<file path="config.mk">
export PLATFORM = ihp-sg13g2
export DESIGN_NAME = ttt_token_accumulator_flat
export DESIGN_NICKNAME = d
export VERILOG_FILES = /design/src/rtl/ttt_pkg.sv /design/src/rtl/ttt_token_accumulator_if.sv /design/src/rtl/ttt_sat_add.sv /design/src/rtl/ttt_token_accumulator.sv /design/src/flat_wrapper.sv
export SDC_FILE = /design/constraint.sdc
export NUM_CORES = 1
export LEC_CHECK = 0
export ABC_AREA = 1
export BUFFER_PORTS_ARGS = -buffer_cell sg13g2_buf_4
export CAP_MARGIN = 20
export CORE_ASPECT_RATIO = 1.4
export CORE_MARGIN = 20
export CORE_UTILIZATION = 28
export DETAILED_ROUTE_END_ITERATION = 10
export SYNTH_ARGS = -nofsm -noshare
export SYNTH_HDL_FRONTEND = slang
export SYNTH_HIERARCHICAL = 1
export SYNTH_SLANG_ARGS = --single-unit
</file>
<file path="constraint.sdc">
create_clock -name clk -period 2.1 [get_ports clk]
set_input_delay 0.21 -clock clk [delete_from_list [all_inputs] [get_ports clk]]
set_output_delay 0.21 -clock clk [all_outputs]
set_load 0.02 [all_outputs]
</file>
<file path="src/rtl/ttt_pkg.sv">
// ----------------------------------------------------------------------------
// ttt_pkg
// Shared definitions for the TTT connection network and the token
// accumulator: the 3-bit network instruction codes and the accumulator state
// encoding.
// ----------------------------------------------------------------------------
package ttt_pkg;

    // Instruction codes understood by the connection network.
    typedef enum logic [2:0] {
        INSTR_NOP         = 3'b000,
        INSTR_RESERVED    = 3'b001,
        INSTR_LOAD        = 3'b010,
        INSTR_ITER        = 3'b011,
        INSTR_PROG_GOOD   = 3'b100,
        INSTR_PROG_BAD    = 3'b101,
        INSTR_PROG_INDPTR = 3'b110,
        INSTR_PROG_INDEX  = 3'b111
    } instr_e;

    // Accumulator control states.
    typedef enum logic [1:0] {
        IDLE = 2'd0,
        LOAD = 2'd1,
        ITER = 2'd2
    } acc_state_e;

endpackage

</file>
<file path="src/rtl/ttt_token_accumulator_if.sv">
// ----------------------------------------------------------------------------
// ttt_token_accumulator_if
// Link between the token accumulator and the TTT connection network.
//   net_instruction / net_processor_id : accumulator -> network
//   net_valid / net_done               : network stream flags
//   net_target_id                      : target processor of current entry
//   net_new_good_tokens / _bad_tokens  : signed per-connection deltas
// Modports: master = accumulator side, slave = network side.
// ----------------------------------------------------------------------------
interface ttt_token_accumulator_if #(
    parameter int NUM_PROCESSORS = 4,
    parameter int NEW_TOKEN_BITS = 4
);
    localparam int ID_W  = $clog2(NUM_PROCESSORS + 1);
    localparam int TGT_W = $clog2(NUM_PROCESSORS);

    logic [2:0]                       net_instruction;
    logic [ID_W-1:0]                  net_processor_id;
    logic                             net_valid;
    logic                             net_done;
    logic [TGT_W-1:0]                 net_target_id;
    logic signed [NEW_TOKEN_BITS-1:0] net_new_good_tokens;
    logic signed [NEW_TOKEN_BITS-1:0] net_new_bad_tokens;

    modport master (
        output net_instruction, net_processor_id,
        input  net_valid, net_done, net_target_id,
               net_new_good_tokens, net_new_bad_tokens
    );

    modport slave (
        input  net_instruction, net_processor_id,
        output net_valid, net_done, net_target_id,
               net_new_good_tokens, net_new_bad_tokens
    );
endinterface

</file>
<file path="src/rtl/ttt_sat_add.sv">
// ----------------------------------------------------------------------------
// ttt_sat_add
// Combinational signed saturating adder: o_sum = clamp(i_acc + i_delta) to
// the ACC_BITS signed range. IN_BITS must not exceed ACC_BITS.
//   i_acc   : ACC_BITS signed accumulator value
//   i_delta : IN_BITS signed increment (sign-extended)
//   o_sum   : ACC_BITS signed saturated result
// ----------------------------------------------------------------------------
module ttt_sat_add #(
    parameter int IN_BITS  = 4,
    parameter int ACC_BITS = 8
) (
    input  logic signed [ACC_BITS-1:0] i_acc,
    input  logic signed [IN_BITS-1:0]  i_delta,
    output logic signed [ACC_BITS-1:0] o_sum
);
    localparam int SUM_W = ACC_BITS + 1;

    logic signed [SUM_W-1:0] w_sum;

    // One guard bit is enough: |delta| never exceeds the accumulator range.
    assign w_sum = SUM_W'(i_acc) + SUM_W'(i_delta);

    always_comb begin
        o_sum = w_sum[ACC_BITS-1:0];
        // Guard bit disagreeing with the result sign bit means overflow;
        // the guard bit gives the true sign of the sum.
        if (w_sum[ACC_BITS] != w_sum[ACC_BITS-1]) begin
            o_sum = w_sum[ACC_BITS] ? {1'b1, {(ACC_BITS-1){1'b0}}}
                                    : {1'b0, {(ACC_BITS-1){1'b1}}};
        end
    end
endmodule

</file>
<file path="src/rtl/ttt_token_accumulator.sv">
// ----------------------------------------------------------------------------
// ttt_token_accumulator
// Runs the network's LOAD/ITER sequence for one source processor and adds the
// returned signed good/bad deltas into per-processor saturating counters.
//   clk, rst_n          : clock, synchronous active-low reset
//   start, source_id    : begin a run (IDLE, prog_en=0, id in range)
//   clear               : zero all counters (IDLE only)
//   prog_en/_instruction/_processor_id : forwarded to the network in IDLE
//   net (master)        : network instruction out, entry stream in
//   rd_id, rd_good, rd_bad : combinational counter read port
//   busy, finished, conn_count : run status
// ----------------------------------------------------------------------------
module ttt_token_accumulator
    import ttt_pkg::*;
#(
    parameter int NUM_PROCESSORS = 4,
    parameter int NEW_TOKEN_BITS = 4,
    parameter int TOKEN_BITS     = 8,
    localparam int ID_W  = $clog2(NUM_PROCESSORS + 1),
    localparam int TGT_W = $clog2(NUM_PROCESSORS),
    localparam int CNT_W = $clog2(NUM_PROCESSORS * NUM_PROCESSORS + 1)
) (
    input  logic                         clk,
    input  logic                         rst_n,
    input  logic                         start,
    input  logic [ID_W-1:0]              source_id,
    input  logic                         clear,
    input  logic                         prog_en,
    input  logic [2:0]                   prog_instruction,
    input  logic [ID_W-1:0]              prog_processor_id,
    ttt_token_accumulator_if.master      net,
    input  logic [TGT_W-1:0]             rd_id,
    output logic signed [TOKEN_BITS-1:0] rd_good,
    output logic signed [TOKEN_BITS-1:0] rd_bad,
    output logic                         busy,
    output logic                         finished,
    output logic [CNT_W-1:0]             conn_count
);
    acc_state_e                   r_state;
    acc_state_e                   w_state_next;
    logic [ID_W-1:0]              r_source;
    logic [CNT_W-1:0]             r_conn_count;
    logic                         r_finished;
    logic signed [TOKEN_BITS-1:0] r_good [NUM_PROCESSORS];
    logic signed [TOKEN_BITS-1:0] r_bad  [NUM_PROCESSORS];

    logic                         w_start_ok;
    logic                         w_clear_now;
    logic                         w_acc_en;
    logic [NUM_PROCESSORS-1:0]    w_wr_en;
    logic [2:0]                   w_net_instr;
    logic [ID_W-1:0]              w_net_pid;
    logic signed [TOKEN_BITS-1:0] w_good_sum;
    logic signed [TOKEN_BITS-1:0] w_bad_sum;

    assign w_start_ok  = (r_state == IDLE) && start && !prog_en &&
                         (int'(source_id) < NUM_PROCESSORS);
    assign w_clear_now = (r_state == IDLE) && clear;
    // done has priority over valid; out-of-range targets are dropped.
    assign w_acc_en    = (r_state == ITER) && net.net_valid && !net.net_done &&
                         (int'(net.net_target_id) < NUM_PROCESSORS);

    // Per-entry write enables decoded from the target id.
    for (genvar gi = 0; gi < NUM_PROCESSORS; gi++) begin : g_wr_en
        assign w_wr_en[gi] = w_acc_en && (net.net_target_id == TGT_W'(gi));
    end

    ttt_sat_add #(.IN_BITS(NEW_TOKEN_BITS), .ACC_BITS(TOKEN_BITS)) u_sat_good (
        .i_acc   (r_good[net.net_target_id]),
        .i_delta (net.net_new_good_tokens),
        .o_sum   (w_good_sum)
    );

    ttt_sat_add #(.IN_BITS(NEW_TOKEN_BITS), .ACC_BITS(TOKEN_BITS)) u_sat_bad (
        .i_acc   (r_bad[net.net_target_id]),
        .i_delta (net.net_new_bad_tokens),
        .o_sum   (w_bad_sum)
    );

    always_ff @(posedge clk) begin
        if (!rst_n) begin
            r_state <= IDLE;
        end else begin
            r_state <= w_state_next;
        end
    end

    always_comb begin
        w_state_next = r_state;
        w_net_instr  = INSTR_NOP;
        w_net_pid    = '0;
        case (r_state)
            IDLE: begin
                if (prog_en) begin
                    w_net_instr = prog_instruction;
                    w_net_pid   = prog_processor_id;
                end
                if (w_start_ok) begin
                    w_state_next = LOAD;
                end
            end
            LOAD: begin
                w_net_instr  = INSTR_LOAD;
                w_net_pid    = r_source;
                w_state_next = ITER;
            end
            ITER: begin
                w_net_instr = INSTR_ITER;
                w_net_pid   = r_source;
                if (net.net_done) begin
                    w_state_next = IDLE;
                end
            end
            default: w_state_next = IDLE;
        endcase
        // The network must see NOP while we are held in reset, even if the
        // programming path is active.
        if (!rst_n) begin
            w_net_instr = INSTR_NOP;
            w_net_pid   = '0;
        end
    end

    always_ff @(posedge clk) begin
        if (!rst_n) begin
            r_source     <= '0;
            r_conn_count <= '0;
            r_finished   <= 1'b0;
        end else begin
            r_finished <= (r_state == ITER) && net.net_done;
            if (w_start_ok) begin
                r_source     <= source_id;
                r_conn_count <= '0;
            end else if (w_acc_en) begin
                r_conn_count <= r_conn_count + CNT_W'(1);
            end
        end
    end

    always_ff @(posedge clk) begin
        if (!rst_n || w_clear_now) begin
            for (int i = 0; i < NUM_PROCESSORS; i++) begin
                r_good[i] <= '0;
                r_bad[i]  <= '0;
            end
        end else begin
            for (int i = 0; i < NUM_PROCESSORS; i++) begin
                if (w_wr_en[i]) begin
                    r_good[i] <= w_good_sum;
                    r_bad[i]  <= w_bad_sum;
                end
            end
        end
    end

    assign net.net_instruction  = w_net_instr;
    assign net.net_processor_id = w_net_pid;
    assign rd_good              = r_good[rd_id];
    assign rd_bad               = r_bad[rd_id];
    assign busy                 = (r_state != IDLE);
    assign finished             = r_finished;
    assign conn_count           = r_conn_count;
endmodule
</file>
<file path="src/flat_wrapper.sv">
// flat-port wrapper written by rule: the top's interface ports become plain ports
module ttt_token_accumulator_flat import ttt_pkg::*;
#(
    parameter int NUM_PROCESSORS = 4,
    parameter int NEW_TOKEN_BITS = 4,
    parameter int TOKEN_BITS     = 8,
    localparam int ID_W  = $clog2(NUM_PROCESSORS + 1),
    localparam int TGT_W = $clog2(NUM_PROCESSORS),
    localparam int CNT_W = $clog2(NUM_PROCESSORS * NUM_PROCESSORS + 1)
)
  (clk, rst_n, start, source_id, clear, prog_en, prog_instruction, prog_processor_id, rd_id, rd_good, rd_bad, busy, finished, conn_count, net_net_instruction, net_net_processor_id, net_net_valid, net_net_done, net_net_target_id, net_net_new_good_tokens, net_net_new_bad_tokens);
  ttt_token_accumulator_if #(.NUM_PROCESSORS(NUM_PROCESSORS), .NEW_TOKEN_BITS(NEW_TOKEN_BITS)) net_i ();
  input  logic clk;
  input  logic rst_n;
  input  logic start;
  input  logic [ID_W-1:0] source_id;
  input  logic clear;
  input  logic prog_en;
  input  logic [2:0] prog_instruction;
  input  logic [ID_W-1:0] prog_processor_id;
  input  logic [TGT_W-1:0] rd_id;
  output logic signed [TOKEN_BITS-1:0] rd_good;
  output logic signed [TOKEN_BITS-1:0] rd_bad;
  output logic busy;
  output logic finished;
  output logic [CNT_W-1:0] conn_count;
  output wire logic [$bits(net_i.net_instruction)-1:0] net_net_instruction;
  output wire logic [$bits(net_i.net_processor_id)-1:0] net_net_processor_id;
  input wire logic [$bits(net_i.net_valid)-1:0] net_net_valid;
  input wire logic [$bits(net_i.net_done)-1:0] net_net_done;
  input wire logic [$bits(net_i.net_target_id)-1:0] net_net_target_id;
  input wire logic [$bits(net_i.net_new_good_tokens)-1:0] net_net_new_good_tokens;
  input wire logic [$bits(net_i.net_new_bad_tokens)-1:0] net_net_new_bad_tokens;
  assign net_net_instruction = net_i.net_instruction;
  assign net_net_processor_id = net_i.net_processor_id;
  assign net_i.net_valid = net_net_valid;
  assign net_i.net_done = net_net_done;
  assign net_i.net_target_id = net_net_target_id;
  assign net_i.net_new_good_tokens = net_net_new_good_tokens;
  assign net_i.net_new_bad_tokens = net_net_new_bad_tokens;
  ttt_token_accumulator #(.NUM_PROCESSORS(NUM_PROCESSORS), .NEW_TOKEN_BITS(NEW_TOKEN_BITS), .TOKEN_BITS(TOKEN_BITS)) u_core (.clk(clk), .rst_n(rst_n), .start(start), .source_id(source_id), .clear(clear), .prog_en(prog_en), .prog_instruction(prog_instruction), .prog_processor_id(prog_processor_id), .net(net_i), .rd_id(rd_id), .rd_good(rd_good), .rd_bad(rd_bad), .busy(busy), .finished(finished), .conn_count(conn_count));
endmodule
</file>
==> results of run 1 <==
-- cells in the final DEF, fill, tap and decap left out, drive strengths merged, types with 14 or more instances in the layout --
cell type / n
dfrbpq: 75
a22oi: 48
nor2: 20
nand2: 265
inv: 30
nand3: 74
tiehi: 75
buf: 129
a21oi: 40
o21ai: 14
-- cells by family (layout without fill, tap and decap cells) --
kind of cell    count (synthesis)  count (layout)  synth area share
compound gates                102             102             0.118
xor+xnor                       19              19            0.0320
buf+inv                        59             159            0.0604
flops                          75              75             0.426
other cells                     1              75          0.000842
simple gates                  378             378             0.362
-- cells in the mapped netlist --
cell,instances,area (µm²)
nand2_1,221,1600
dfrbpq_1,75,3670
nand3_1,74,671
a22oi_1,48,521
nand2_2,44,479
a21oi_1,39,354
buf_1,21,152
inv_1,21,114
o21ai_1,14,127
nor2_1,12,87.1
xor2_1,12,174
nor2_2,8,87.1
nor2b_1,8,72.6
xnor2_1,7,102
buf_2,6,54.4
buf_8,6,142
nand4_1,3,32.7
inv_2,2,14.5
nand2b_1,2,18.1
nand2b_2,2,29.0
nor3_1,2,18.1
a21oi_2,1,14.5
and2_1,1,9.07
and3_1,1,12.7
buf_4,1,14.5
inv_4,1,10.9
inv_8,1,18.1
tiehi,1,7.26
-- area by class of cell --
cell class                      count  area (µm²)  share of cell area
Sequential cell                    75        3670               0.339
Inverter                           25         158              0.0146
Multi-Input combinational cell    499        4410               0.408
Tie cell                           75         544              0.0503
Clock buffer                       17         749              0.0692
Clock inverter                      5        27.2             0.00251
Timing Repair Buffer              112        1260               0.116
-- through the flow --
stage / setup WS [ns] / instance area, µm²
after floorplan: 0.381 / 9150
after global placement: 0.174 / 10000
after detailed placement: 0.139 / 10000
after CTS: 0.445 / 10800
after global routing: 0.268 / 10800
final: 0.429 / 10800
-- per-layer routing --
layer	vias up	part of all wire	GRT usage
Metal1	2436	-	-
Metal2	2018	0.54	0.151
Metal3	122	0.42	0.0867
Metal4	0	0.045	0.00259
Metal5	-	0	0
-- worst max-delay path: cells and delay by family --
| family | cells | cell delay (ns) |
|---|---|---|
| buffers and inverters | 4 | 0.38 |
| AO/OA/AOI/OAI | 2 | 0.21 |
| AND/OR/NAND/NOR | 13 | 1.04 |
-- power by group through the flow --
stage	clock [W]	sequential, W	combinational [W]
5_1_grt	0.00173	0.00194	0.000254
6_report	0.00165	0.00194	0.000230
3_5_place_dp	0	0.00196	0.000229
2_1_floorplan	0	0.00196	0.000130
4_1_cts	0.00167	0.00194	0.000230
3_3_place_gp	0	0.00196	0.000228
-- registers in the layout, indices dropped and copies added (netlist names) --
name,cells
u_core/finished,1
u_core/r_bad,32
u_core/r_state,2
u_core/r_source,3
u_core/conn_count,5
u_core/r_good,32
-- final timing paths --
path,from,end,slack (ns)
worst min-delay path,net_net_done,u_core/finished,0.08
worst min register to register,u_core/r_source[2],u_core/r_source[2],0.28
worst max register to register,u_core/r_good[2][0],u_core/r_good[3][0],0.47
worst max-delay path,net_net_target_id[1],u_core/r_good[3][0],0.43
==> results.txt, run 1 <==
I/O Buffers: 56
Worst Path Max Fanout: 7
CTS clk-pin slew, worst paths: 0.03 ns
Initial antenna violation count: 0
Pwr/cell area: 353 nW/µm²
Least-Margin Pin Slew: 0.276 ns
Post-cts sizing count: 0
H-tree depth: 4
Worst-Skew Late Latency: 0.29 ns
Peak supply drop: 8.77 mV
Fmax: 598 MHz
Syn. warnings: 6
First-pass GRT wire length: 30.7 mm
Via count: 4,576
Die height: 248 µm
Core region area: 30,200 µm²
Layout cell share with drive strength beyond 1: 0.170
Setup Skew: 0.00463 ns
Worst hold slack: 0.0840 ns
Max-fanout violation count: 1
Tap Cells: 0
Internal power: 0.00317 W
CP max stage delay: 0.16 ns
Comb pwr share: 0.060
Clk root buf: buf_8
CP Cell Sequence: buf_4 -> nand2_1 -> inv_8 -> buf_1 -> a22oi_1 -> nand2_1 -> nand2_2 -> o21ai_1 -> nand2_1 -> nand2_2 -> nand2_2 -> nand3_1 -> nand4_1 -> nand3_1 -> buf_1 -> nand2_1 -> nand2_1 -> nand2_1 -> nand2_1
Dpl hpwl: 15.6 mm
Most Frequent Cell on Critical Path: nand2_1
Seq pwr share: 0.508
Post-CTS Setup Inserts: 0
Sequential element share of the synthesized area: 0.426
Hold WC Path Type: in2reg
CTS tree: done
Cell Rows: 54
DRT Metal2 WL: 10.7 mm
Worst EP required: 2.28 ns
Min cycle time layout: 1.67 ns
Worst setup EP type: flip-flop
Routed WL: 19.8 mm
Psw: 0.000649 W
Flops & latches, synth: 75
Die area: 46,600 µm²
Worst Setup Path Type: in2reg
Crit path DAT: 1.85 ns
Total congestion overflow: 0
FILL cells: 1,996
Slowest cell on crit path: buf_1
Antenna-violating nets left: 0
Largest net degree at the start of global routing: 17
Worst Hold Depth: 3
Ant diodes: 0
Total power: 0.00382 W
Area Growth Syn to Fin: 25.6%
Avg Inst Size Synth: 13.6 µm²
1st-pass router iterations: 4
Total CTS buffers: 17
Rel. slew slack: 0.890
Residual DRC: 0
Count of final hold-check violations: 0
# setup viols final: 0
Nets: 833
Status: finished with violations
RSZ-0062 raised after global routing: no
Die width: 188 µm
Via density: 5.66
Max Slew Vio Count: 0
CP Launch Type: primary input
Non-Filler Instances: 808
Clock Power Share: 0.432
Gpl congestion: 0.567
Setup_tns: 0 ns
R2R depth: 15
Initial Utilization: 0.286
Final period utilization: 0.796
Failing checks: max-fanout violations
Sw Share: 0.170
Vias in the first global route: 4,598
Initial drt markers: 317
Max Cap Viol: 0
IO Pins: 57
Mapped cell area: 8620 µm²
WL Metal3: 8.27 mm
Clock Sink Count: 75
Cell total after placement: 786
Unique cell type count in the Yosys netlist: 28
Lkg Pwr: 1260 nW
Final Util: 0.359
Routed wire length on Metal4: 888 µm
Post-Synthesis Cells: 634
Clock Tree Buf Depth: 2
WL per Instance: 24.5 µm
GRT Overall Usage: 0.0581
Hold buffer count at CTS: 0
(Power assumes the default switching activity.)
==> run 2, diff against run 1 <==
- clock period: 2.1 -> 1.6 ns (I/O delays scaled with it)
==> results.txt, run 2 (same netlist as run 1, synthesis figures left out) <==
Hold WC Path Type: in2reg
Total CTS buffers: 17 (unchanged)
Placed instance area: 10,600 µm² (+5.4%)
Hold buffer count at CTS: 0 (unchanged)
Clock Power Share: 0.427 (-0.005)
Residual DRC: 0 (unchanged)
Setup Skew: 0.00450 ns (-0.000124 ns)
Least-Margin Pin Slew: 0.259 ns (-0.0170 ns)
First-pass GRT wire length: 31.8 mm (+3.4%)
Lkg Pwr: 1210 nW (-3.8%)
Worst hold slack: 0.0272 ns (-0.0569 ns)
Max-fanout violation count: 1 (unchanged)
Pwr/cell area: 431 nW/µm² (+22%)
R2R depth: 15 (unchanged)
I/O Buffers: 56 (unchanged)
Clock Sink Count: 75 (unchanged)
Count of final hold-check violations: 0 (unchanged)
Cell total after placement: 845 (+7.5%)
IO Pins: 57 (unchanged)
Dpl hpwl: 15.7 mm (+1.2%)
Ant diodes: 0 (unchanged)
RR Endpoint: u_core/r_bad[0][1]
RSZ-0062 raised after global routing: yes
Worst EP required: 1.78 ns (-0.50 ns)
Core region area: 30,200 µm² (unchanged)
Min cycle time layout: 1.55 ns
Non-Filler Instances: 879 (+8.8%)
Hold Path Origin: source_id[1]
FILL cells: 2,000 (+0.20%)
Metal3 usage: 0.0928 (+0.00609)
Cell Rows: 54 (unchanged)
Fmax: 647 MHz
Worst-Skew Late Latency: 0.30 ns (about the same)
Most frequent cells in the layout: nand2_1 (171), buf_1 (102), nand2_2 (94)
Max Cap Viol: 0 (unchanged)
Tap Cells: 0 (unchanged)
Layout cell share with drive strength beyond 1: 0.253 (+0.0830)
Initial drt markers: 194 (-39%)
Final instance area: 11,700 µm² (+8.3%)
Final period utilization: 0.966
Peak supply drop: 7.33 mV (-16%)
Crit path DAT: 1.72 ns (-0.13 ns)
Post-placement setup slack: -0.278 ns (-0.417 ns)
Setup ws final: 0.0541 ns (-0.374 ns)
Clk root buf: buf_8
Worst Hold Depth: 3 (unchanged)
Vias in the first global route: 4,806 (+4.5%)
Final Util: 0.388 (+0.0296)
Worst Setup Path Type: reg2reg
Worst Path Max Fanout: 6 (-1)
Seq pwr share: 0.505 (-0.003)
Routed WL: 20.8 mm (+5.0%)
Die area: 46,600 µm² (unchanged)
Worst setup EP type: flip-flop
Hold Path Sink: u_core/r_source[1]
Via density: 5.56 (-1.9%)
Die height: 248 µm (unchanged)
Initial Utilization: 0.286 (unchanged)
WL per Instance: 23.7 µm (-3.5%)
H-tree depth: 4 (unchanged)
Area Growth Syn to Fin: 36.0%
Reg2Reg Setup Slack: 0.05 ns (-0.42 ns)
Layer with the highest usage: Metal2
1st-pass router iterations: 4 (unchanged)
CTS tree: done
Gpl congestion: 0.551 (-2.9%)
CP Launch Type: flip-flop
Grt Metal2 use: 0.152 (+0.000767)
Failing checks: max-fanout violations
Nets: 904 (+8.5%)
CTS clk-pin slew, worst paths: 0.03 ns (about the same)
Metal4 GRT Util: 0.00403 (+0.00144)
Psw: 0.000860 W (+33%)
Internal power: 0.00419 W (+32%)
Clock Tree Buf Depth: 2 (unchanged)
Status: finished with violations
Rel. slew slack: 0.897 (+0.00679)
Sw Share: 0.170 (+0.000475)
Worst r2r src: u_core/r_bad[3][0]
Max Slew Vio Count: 0 (unchanged)
Antenna-violating nets left: 0 (unchanged)
Largest net degree at the start of global routing: 17 (unchanged)
Initial antenna violation count: 0 (unchanged)
Via count: 4,886 (+6.8%)
GRT Overall Usage: 0.0603 (+0.00222)
Total congestion overflow: 0 (unchanged)
# setup viols final: 0 (unchanged)
Leading cell type in the layout, fill and taps excluded: nand2_1
Comb pwr share: 0.068 (+0.008)
Die width: 188 µm (unchanged)
[run 2: cell types whose count changed in the layout (fill, tap and decap cells not counted), sizes merged]
cell,change
buf,+71
[run 2: per-stage QoR]
stage | TNS (ns) | power (W)
2_1_floorplan | -0.0139 | 0.00274
3_3_place_gp | -13.15 | 0.00290
3_5_place_dp | -14.93 | 0.00290
4_1_cts | 0 | 0.00506
5_1_grt | -1.88 | 0.00519
6_report | 0 | 0.00505
[run 2: power by group through the flow]
| stage | Sequential [W] | Combinational, W | Clock, W |
|---|---|---|---|
| 5_1_grt | 0.00255 | 0.000378 | 0.00227 |
| 2_1_floorplan | 0.00257 | 0.000173 | 0 |
| 3_5_place_dp | 0.00257 | 0.000329 | 0 |
| 4_1_cts | 0.00254 | 0.000331 | 0.00219 |
| 6_report | 0.00255 | 0.000344 | 0.00216 |
| 3_3_place_gp | 0.00257 | 0.000328 | 0 |
[run 2: worst max path at each step]
stage,start,endpoint,cells after the start
2_1_floorplan,net_net_target_id[0],u_core/r_bad[1][4],17
3_3_place_gp,net_net_target_id[1],u_core/r_bad[0][2],18
3_5_place_dp,net_net_target_id[1],u_core/r_bad[1][4],18
4_1_cts,u_core/r_bad[0][0],u_core/r_bad[1][3],15
5_1_grt,u_core/r_bad[3][0],u_core/r_bad[0][1],15
6_report,u_core/r_bad[3][0],u_core/r_bad[0][1],15
[run 2: area by class of cell]
type	count	area (µm²)	share of cell area
clock buffer	17	749	0.0639
clock inverter	5	27.2	0.00232
inverter	25	158	0.0135
multi-input combinational	499	4600	0.392
sequential	75	3700	0.316
tie	75	544	0.0464
timing repair buffer	183	1940	0.166
[run 2: metal layers]
layer   share of wire  vias to the layer above  routed length (µm)
Metal4          0.043                        0                 890
Metal2           0.52                     2171               10900
Metal1              -                     2578                   -
Metal3           0.43                      137                9000
Metal5              0                        -                   0
[run 2: worst max-delay path, cell delays in order, from the launching register on]
cell and delay (ns):
dfrbpq_2 0.19, a22oi_1 0.08, nand2_2 0.06, nand2_2 0.05
o21ai_1 0.15, nand2_1 0.10, nand2_2 0.05, nand2_2 0.05
nand3_1 0.05, nand4_1 0.14, nand2_1 0.08, nand2_2 0.12
buf_8 0.11, nand2_2 0.08, nand2_1 0.07, nand2_1 0.04
[run 2: timing repair]
action | CTS | global route
setup buffers | 2 | 10
setup endpoints to repair | 28 | 62
pin swaps | 0 | 30
gates resized for setup | 2 | 69
==> run 3, diff against run 2 <==
- CTS_BUF_LIST: not set -> sg13g2_buf_2
- RECOVER_POWER: not set -> 100
- SETUP_SLACK_MARGIN: not set -> 0.15
==> results.txt, run 3 (same netlist as run 1, synthesis figures left out) <==
Status: finished with violations
Failing checks: max-fanout violations
RSZ-0062 raised after global routing: yes
Via density: 5.57 (+0.16%)
Initial drt markers: 314 (+62%)
Fmax: 652 MHz (+0.79%)
Total congestion overflow: 0 (unchanged)
Initial Utilization: 0.286 (unchanged)
GRT Overall Usage: 0.0604 (about the same)
Core region area: 30,200 µm² (unchanged)
Crit path DAT: 1.76 ns (+0.04 ns)
CP max stage delay: 0.20 ns (about the same)
Clock Sink Count: 75 (unchanged)
CTS clk-pin slew, worst paths: 0.07 ns (+0.04 ns)
Dpl hpwl: 16.2 mm (+2.8%)
Die area: 46,600 µm² (unchanged)
H-tree depth: 4 (unchanged)
CP Launch Type: flip-flop
Leading cell type in the layout, fill and taps excluded: nand2_1
Total CTS buffers: 17 (unchanged)
Hold WC Path Type: in2reg
First-pass GRT wire length: 31.9 mm (+0.27%)
Worst Setup Path Type: reg2reg
# setup viols final: 0 (unchanged)
1st-pass router iterations: 5 (+1)
Via count: 4,877 (-0.18%)
Rel. slew slack: 0.866 (-0.0304)
Slowest cell on crit path: dfrbpq_1
Worst setup EP type: flip-flop
Worst-Skew Late Latency: 0.34 ns (+0.04 ns)
Most Frequent Cell on Critical Path: buf_1
Largest net degree at the start of global routing: 17 (unchanged)
Max Slew Vio Count: 0 (unchanged)
Max-fanout violation count: 1 (unchanged)
Area Growth Syn to Fin: 27.2%
Pwr/cell area: 318 nW/µm² (-26%)
Residual DRC: 0 (unchanged)
Gpl congestion: 0.553 (+0.49%)
Count of final hold-check violations: 0 (unchanged)
Routed WL: 21.0 mm (+0.83%)
Final Util: 0.363 (-0.0250)
IO Pins: 57 (unchanged)
Die height: 248 µm (unchanged)
CTS tree: done
Final period utilization: 0.959 (-0.00757)
Layout cell share with drive strength beyond 1: 0.248 (-0.00484)
FILL cells: 2,017 (+0.85%)
Clock Tree Buf Depth: 2 (unchanged)
I/O Buffers: 56 (unchanged)
Max Cap Viol: 0 (unchanged)
Least-Margin Pin Slew: 0.335 ns (+0.0762 ns)
Worst Path Max Fanout: 4 (-2)
Cell Rows: 54 (unchanged)
Vias in the first global route: 4,728 (-1.6%)
Most frequent cells in the layout: nand2_1 (138), nand2_2 (127), buf_1 (125)
Ant diodes: 0 (unchanged)
Antenna-violating nets left: 0 (unchanged)
Cell total after placement: 829 (-1.9%)
Nets: 901 (-0.33%)
WL per Instance: 23.9 µm (+1.2%)
Lkg Pwr: 1240 nW (+2.3%)
Tap Cells: 0 (unchanged)
Die width: 188 µm (unchanged)
Clk root buf: buf_2
Peak supply drop: 9.87 mV (+35%)
Worst EP required: 1.83 ns (+0.05 ns)
CP Cell Sequence: a22oi_1 -> nand2_2 -> nor2_2 -> buf_1 -> buf_1 -> buf_2 -> buf_2 -> buf_2 -> buf_2 -> buf_1 -> buf_1 -> buf_1 -> nor2b_1 -> xnor2_1 -> nand2_2 -> nand2_2 -> nand2_1 -> nand2_1
Setup Skew: 0.0151 ns (+0.0106 ns)
Min cycle time layout: 1.53 ns (-0.0121 ns)
Initial antenna violation count: 0 (unchanged)
Non-Filler Instances: 876 (-0.34%)
[run 3: cell types whose count changed in the layout (fill, tap and decap cells not counted), sizes merged]
cell,change
dlygate4sd3,+5
buf,-8
[run 3: final cells by class]
cell class	instances	area (µm²)	area share
Timing Repair Buffer	180	1680	0.153
Sequential cell	75	3690	0.337
Multi-Input combinational cell	499	4710	0.430
Clock inverter	5	27.2	0.00248
Inverter	25	158	0.0144
Tie cell	75	544	0.0496
Clock buffer	17	154	0.0141
[run 3: timing repair]
action	4_1_cts	5_1_grt
endpoints found under the setup margin	64	64
pin swaps	23	23
resized for setup	22	56
setup buffers	18	2
endpoints found under the hold margin	3	1
hold buffers	4	1
gates cloned	0	0
[run 3: final timing paths]
| kind | start | to | slack (ns) | cells past startpoint |
|---|---|---|---|---|
| max | u_core/r_bad[2][1] | u_core/r_bad[0][1] | 0.07 | 18 |
| min | source_id[2] | u_core/r_state[0] | 0.06 | 4 |
| max reg2reg | u_core/r_bad[2][1] | u_core/r_bad[0][1] | 0.07 | 18 |
| min reg2reg | u_core/r_source[2] | u_core/r_source[2] | 0.29 | 2 |
[run 3: report_power, final]
group          total, W  switching [W]  internal (W)
registers       0.00252     0.00000155       0.00252
clock network  0.000642       0.000425      0.000216
logic          0.000325       0.000209      0.000116
total           0.00349       0.000635       0.00285
[run 3: through the flow]
| stage | hold WS [ns] | cell area [µm²] | total power (W) | setup slack (ns) | setup TNS [ns] |
|---|---|---|---|---|---|
| floorplan | 0.255 | 9260 | 0.00275 | 0.0349 | 0 |
| global placement | 0.272 | 10500 | 0.00289 | -0.185 | -9.72 |
| detailed placement | 0.272 | 10500 | 0.00289 | -0.202 | -11.22 |
| CTS | 0.00743 | 11000 | 0.00352 | 0.102 | 0 |
| global route | 0.0112 | 11000 | 0.00361 | -0.0682 | -1.87 |
| finish | 0.0623 | 11000 | 0.00349 | 0.0662 | 0 |
[run 3: per-layer routing]
| layer | vias to the layer above | wire length [µm] | GRT usage |
|---|---|---|---|
| Metal2 | 2151 | 11500 | 0.162 |
| Metal5 | - | 0 | 0 |
| Metal1 | 2571 | - | - |
| Metal3 | 155 | 8490 | 0.0881 |
| Metal4 | 0 | 992 | 0 |
[run 3: worst max-delay path: cells and delay by family, from the launching register on]
| kind | cells | cell delay [ns] |
|---|---|---|
| AOI/OAI and AO/OA | 1 | 0.10 |
| DFF | 1 | 0.20 |
| buffers and inverters | 9 | 0.58 |
| and+or+nand+nor | 7 | 0.44 |
| xor gates and xnor gates | 1 | 0.10 |
